--- src/rtl/fifo_port_arbiter.sv ---
// Two-port push/pop arbiter and sequencer driving the FIFO start/write/done handshake.
// Define FIFO_ARB_TIMEOUT_EN to enable the WAIT watchdog and the sticky timeout_err flag.
module fifo_port_arbiter #(
  parameter int unsigned WIDTH          = 8,
  parameter int unsigned TIMEOUT_CYCLES = 16
) (
  input  logic             clk,
  input  logic             rst_n,
  input  logic             wr_req,
  input  logic [WIDTH-1:0] wr_data,
  output logic             wr_pend,
  output logic             wr_ack,
  output logic             wr_nack,
  input  logic             rd_req,
  output logic             rd_pend,
  output logic             rd_ack,
  output logic             rd_nack,
  output logic [WIDTH-1:0] rd_data,
  input  logic             clr_req,
  output logic             clr_ack,
  output logic             fifo_start,
  output logic             fifo_write,
  output logic             fifo_clear,
  output logic [WIDTH-1:0] fifo_data_in,
  input  logic [WIDTH-1:0] fifo_data_out,
  input  logic             fifo_done,
  input  logic             fifo_empty,
  input  logic             fifo_full,
  output logic             busy,
  output logic             timeout_err
);

  typedef enum logic [2:0] {StIdle, StIssue, StWait, StResp, StClear} state_e;

  state_e           state_q, state_d;
  logic             wr_pend_q, rd_pend_q, clr_pend_q;
  logic [WIDTH-1:0] wr_data_q, rd_data_q;
  logic             grant_wr_q, grant_wr_d;
  logic             nack_q, nack_d;
  logic             last_wr_q;  // 1: last grant went to the write port
  logic             timeout_hit;

  always_comb begin
    state_d    = state_q;
    grant_wr_d = grant_wr_q;
    nack_d     = nack_q;
    unique case (state_q)
      StIdle: begin
        if (clr_pend_q) begin
          state_d = StClear;
        end else if (wr_pend_q || rd_pend_q) begin
          // Round robin on a tie: favour the port that did not win last time.
          grant_wr_d = wr_pend_q && (!rd_pend_q || !last_wr_q);
          nack_d     = grant_wr_d ? fifo_full : fifo_empty;
          state_d    = nack_d ? StResp : StIssue;
        end
      end
      StIssue: state_d = StWait;
      StWait: begin
        if (fifo_done) begin
          state_d = StResp;
        end else if (timeout_hit) begin
          nack_d  = 1'b1;
          state_d = StResp;
        end
      end
      StResp:  state_d = StIdle;
      StClear: state_d = StIdle;
      default: state_d = StIdle;
    endcase
  end

  always_ff @(posedge clk or negedge rst_n) begin
    if (!rst_n) begin
      state_q    <= StIdle;
      grant_wr_q <= 1'b0;
      nack_q     <= 1'b0;
      last_wr_q  <= 1'b0;
      wr_pend_q  <= 1'b0;
      rd_pend_q  <= 1'b0;
      clr_pend_q <= 1'b0;
      wr_data_q  <= '0;
      rd_data_q  <= '0;
    end else begin
      state_q    <= state_d;
      grant_wr_q <= grant_wr_d;
      nack_q     <= nack_d;
      if (state_q == StResp) begin
        last_wr_q <= grant_wr_q;
      end
      // A request landing on a set flag (including the RESP cycle) is dropped.
      if (wr_req && !wr_pend_q) begin
        wr_pend_q <= 1'b1;
        wr_data_q <= wr_data;
      end else if (state_q == StResp && grant_wr_q) begin
        wr_pend_q <= 1'b0;
      end
      if (rd_req && !rd_pend_q) begin
        rd_pend_q <= 1'b1;
      end else if (state_q == StResp && !grant_wr_q) begin
        rd_pend_q <= 1'b0;
      end
      if (clr_req && !clr_pend_q) begin
        clr_pend_q <= 1'b1;
      end else if (state_q == StClear) begin
        clr_pend_q <= 1'b0;
      end
      if (state_q == StWait && fifo_done && !grant_wr_q) begin
        rd_data_q <= fifo_data_out;
      end
    end
  end

`ifdef FIFO_ARB_TIMEOUT_EN
  localparam int unsigned CntWidth = $clog2(TIMEOUT_CYCLES + 1);

  logic [CntWidth-1:0] wait_cnt_q;
  logic                timeout_err_q;

  assign timeout_hit = (state_q == StWait) && !fifo_done &&
                       (wait_cnt_q == CntWidth'(TIMEOUT_CYCLES - 1));

  always_ff @(posedge clk or negedge rst_n) begin
    if (!rst_n) begin
      wait_cnt_q    <= '0;
      timeout_err_q <= 1'b0;
    end else begin
      wait_cnt_q <= (state_q == StWait) ? wait_cnt_q + 1'b1 : '0;
      if (state_q == StClear) begin
        timeout_err_q <= 1'b0;
      end else if (timeout_hit) begin
        timeout_err_q <= 1'b1;
      end
    end
  end

  assign timeout_err = timeout_err_q;
`else
  assign timeout_hit = 1'b0;
  assign timeout_err = 1'b0;
`endif

  // Moore outputs decoded from registered state only.
  assign busy         = (state_q != StIdle);
  assign fifo_start   = (state_q == StIssue);
  assign fifo_write   = (state_q == StIssue) && grant_wr_q;
  assign fifo_data_in = ((state_q == StIssue || state_q == StWait) && grant_wr_q) ?
                        wr_data_q : '0;
  assign fifo_clear   = (state_q == StClear);
  assign clr_ack      = (state_q == StClear);
  assign wr_ack       = (state_q == StResp) && grant_wr_q && !nack_q;
  assign wr_nack      = (state_q == StResp) && grant_wr_q && nack_q;
  assign rd_ack       = (state_q == StResp) && !grant_wr_q && !nack_q;
  assign rd_nack      = (state_q == StResp) && !grant_wr_q && nack_q;
  assign wr_pend      = wr_pend_q;
  assign rd_pend      = rd_pend_q;
  assign rd_data      = rd_data_q;

endmodule
--- config.mk ---
export PLATFORM = asap7
export DESIGN_NAME = fifo_port_arbiter
export DESIGN_NICKNAME = d
export VERILOG_FILES = /design/src/rtl/fifo_port_arbiter.sv
export SDC_FILE = /design/constraint.sdc
export NUM_CORES = 1
export LEC_CHECK = 0
export BUFFER_PORTS_ARGS = -buffer_cell BUFx2_ASAP7_75t_R
export CORE_MARGIN = 2
export CORE_UTILIZATION = 40
export CORNER = TC
export DETAILED_ROUTE_END_ITERATION = 12
export PLACE_DENSITY = 0.67
export SETUP_SLACK_MARGIN = 50.0
export SLEW_MARGIN = 10
export SYNTH_ARGS = -nofsm -noshare
export SYNTH_HDL_FRONTEND = slang
export SYNTH_SLANG_ARGS = --single-unit
--- constraint.sdc ---
# times in ps, capacitances in fF
create_clock -name clk -period 300 [get_ports clk]
set_clock_uncertainty 5 [all_clocks]
set_input_delay 15 -clock clk [delete_from_list [all_inputs] [get_ports clk]]
set_output_delay 15 -clock clk [all_outputs]
set_load 2 [all_outputs]
==> run metrics <==
Critical Path RT 280 ps; Worst Setup End Kind primary output; clock buffer depth 2; layout overhead on the synthesized area 56.5%; cell taking the most area after synthesis DFFASRHQNx1; GRT Overall Usage 4.88%; max frequency 3660 MHz; Startpoint Class flop; Remaining DRCs 0; antenna-violating nets left 0; Core Box Area 43.7 um2; final setup TNS 0 ps; Place WS 48.1 ps; top layer used by detailed routing M5; Sw Pwr 233 uW; Synth Register Bits 25; asr flop ratio synth 100%; Comb pwr share 57.3%; RSZ-0062 raised after global routing yes; final hold violations 0; P_int 371 uW; Area contributors post-synth DFFASRHQNx1, NOR2x1, OA21x2; clock sink count 25; ys flop type DFFASRHQNx1; sequential power share 35.4%; Synth cell types 28; Die ar. 118 um2; Avg Synthesized Cell Area 0.142 um2; worst-path fanout max 8; DR pass1 iterations 2; YS warnings 1; clock transition at the registers of the reported paths 45 ps; placed standard-cell area 24.2 um2; DR iter-0 viols 25; hpwl dp 356 um; Post-Syn Instances 132; Clock Latency Late Sink 52 ps; GP Congestion 0.513; die width 10.8 um; placed cells 250; status complete, no violations; Design Area, Final 29.3 um2; CTS tree done; DR WL M3 227 um; Avg WL per Cell 1.59 um; post-route insts no fill 302; Final setup viols 0; pin count of the biggest net entering global routing 26; Nets 279; max cap viols 0; Pwr Density 20600 nW/um2; total gr overflow 0; DR vias/cell 5.25; routed wl M4 42 um; Worst Hold Class in -> reg; proportion of layout cells with a drive suffix above 1 53.5%; wire length on M2 188 um; post-synth design cell area 18.7 um2; CP arrival 253 ps; CP Class reg -> out; IR drop worst, VDD 0.00389 V; synth cell count leaders DFFASRHQNx1, INVx1, NOR2x1, NAND2x1, OA21x2; final setup margin 26.7 ps; Rows 24; I/O pins 52; vias in the first global route 1540; H-tree levels 1; Switching Fraction 38.6%; final WL 480 um; clock power share 7.3%; fin crit period 273 ps; Hold WS 2.55 ps; Pleak 23.1 nW; die height 10.8 um; DR vias 1585; top-area cell type share of the netlist area 50.6%; final core utilization 67.0%; starting density of the core 42.8%; Seq/Total Area, Yosys 50.6%; Slew Limit Headroom 54.1%; IO buf count 50; Slew @ Worst Pin 147 ps; Tcrit/Tclk final 91.1%; pins over their slew limit 0; first-pass GRT wire length 764 um; fillcell total 244; Design Power 603 uW; clock root cell BUFx2; most common cell in the netlist DFFASRHQNx1; ant diodes 0; Num CTS Buffers 3
-- cell usage in the layout, fill, tap and decap left out, drive strengths merged --
| cell | count |
|---|---|
| OR4 | 1 |
| OAI21 | 1 |
| AND4 | 2 |
| TIELO | 1 |
| NAND2 | 13 |
| XNOR2 | 1 |
| DFFASRHQN | 25 |
| OR3 | 1 |
| AOI21 | 1 |
| OA21 | 12 |
| AO21 | 13 |
| AND2 | 4 |
| TIEHI | 25 |
| AO221 | 1 |
| INV | 21 |
| OR5 | 1 |
| NOR2 | 19 |
| AND3 | 7 |
| OA211 | 1 |
| BUF | 104 |
-- power by group through the flow --
stage               logic (mW)  clock network, mW  registers, mW
global placement         0.276                  0          0.221
global route             0.360             0.0476          0.217
detailed placement       0.280                  0          0.223
finish                   0.346             0.0442          0.213
CTS                      0.331             0.0445          0.213
floorplan                0.215                  0          0.215
-- per-layer routing --
layer  up-vias  track usage, %
M1         633               -
M2         838            10.0
M3          88            9.69
M4          26            2.19
M5           0            1.88
M6           0               0
M7           -               0
-- registers in the layout, indices dropped and copies added (netlist names) --
signal / count
clr_pend_q: 1
grant_wr_q: 1
last_wr_q: 1
nack_q: 1
rd_data: 8
rd_pend: 1
state_q: 3
wr_data_q: 8
wr_pend: 1
-- final timing paths --
path	from	to	slack (ps)	cells past startpoint
hold / removal	clr_req	clr_pend_q$_DFFE_PN0P_	3	5
max in group asynchronous	rst_n	state_q[2]$_DFFE_PN0P_	247	4
setup reg to reg	state_q[0]$_DFFE_PN0P_	rd_data[7]$_DFFE_PN0P_	52	7
setup / recovery	state_q[0]$_DFFE_PN0P_	fifo_data_in[6]	27	4
min in group asynchronous	rst_n	wr_data_q[7]$_DFFE_PN0P_	12	4
hold reg to reg	wr_pend$_DFFE_PN0P_	wr_pend$_DFFE_PN0P_	63	1
-- cells by family (layout without fill, tap and decap cells) --
kind of cell | Yosys count | count (layout) | share of synthesized area (%)
xor gates and xnor gates | 1 | 1 | 0.857
other | 2 | 26 | 0.467
and+or+nand+nor | 48 | 48 | 23.4
buffers and inverters | 27 | 125 | 9.19
DFF | 25 | 25 | 50.6
AOI/OAI and AO/OA | 29 | 29 | 15.5
-- cell type report --
cell class                      instances  area (um2)  area share, %
Clock buffer                            3       0.219          0.747
Multi-Input combinational cell         78        7.87           26.9
Tap cell                               48        1.40           4.78
Sequential cell                        25        9.48           32.4
Timing Repair Buffer                  101        8.16           27.9
Clock inverter                          1      0.0875          0.299
Tie cell                               26        1.14           3.88
Inverter                               20       0.933           3.19
-- what timing repair did --
item / CTS / global route
pin swaps: 2 / 2
setup buffers: 6 / 0
cloned: 0 / 1
gates resized for setup: 25 / 15
endpoints found under the setup margin: 15 / 25
hold buffers: 41 / 0
endpoints found under the hold margin: 45 / 0
-- worst max-delay path: stages (launching register included) --
cell	delay [ps]
DFFASRHQNx1	71
XNOR2x2	40
OR3x2	50
NOR2x1	18
BUFx3	22
No activity file was read; power rests on OpenSTA's default activity.
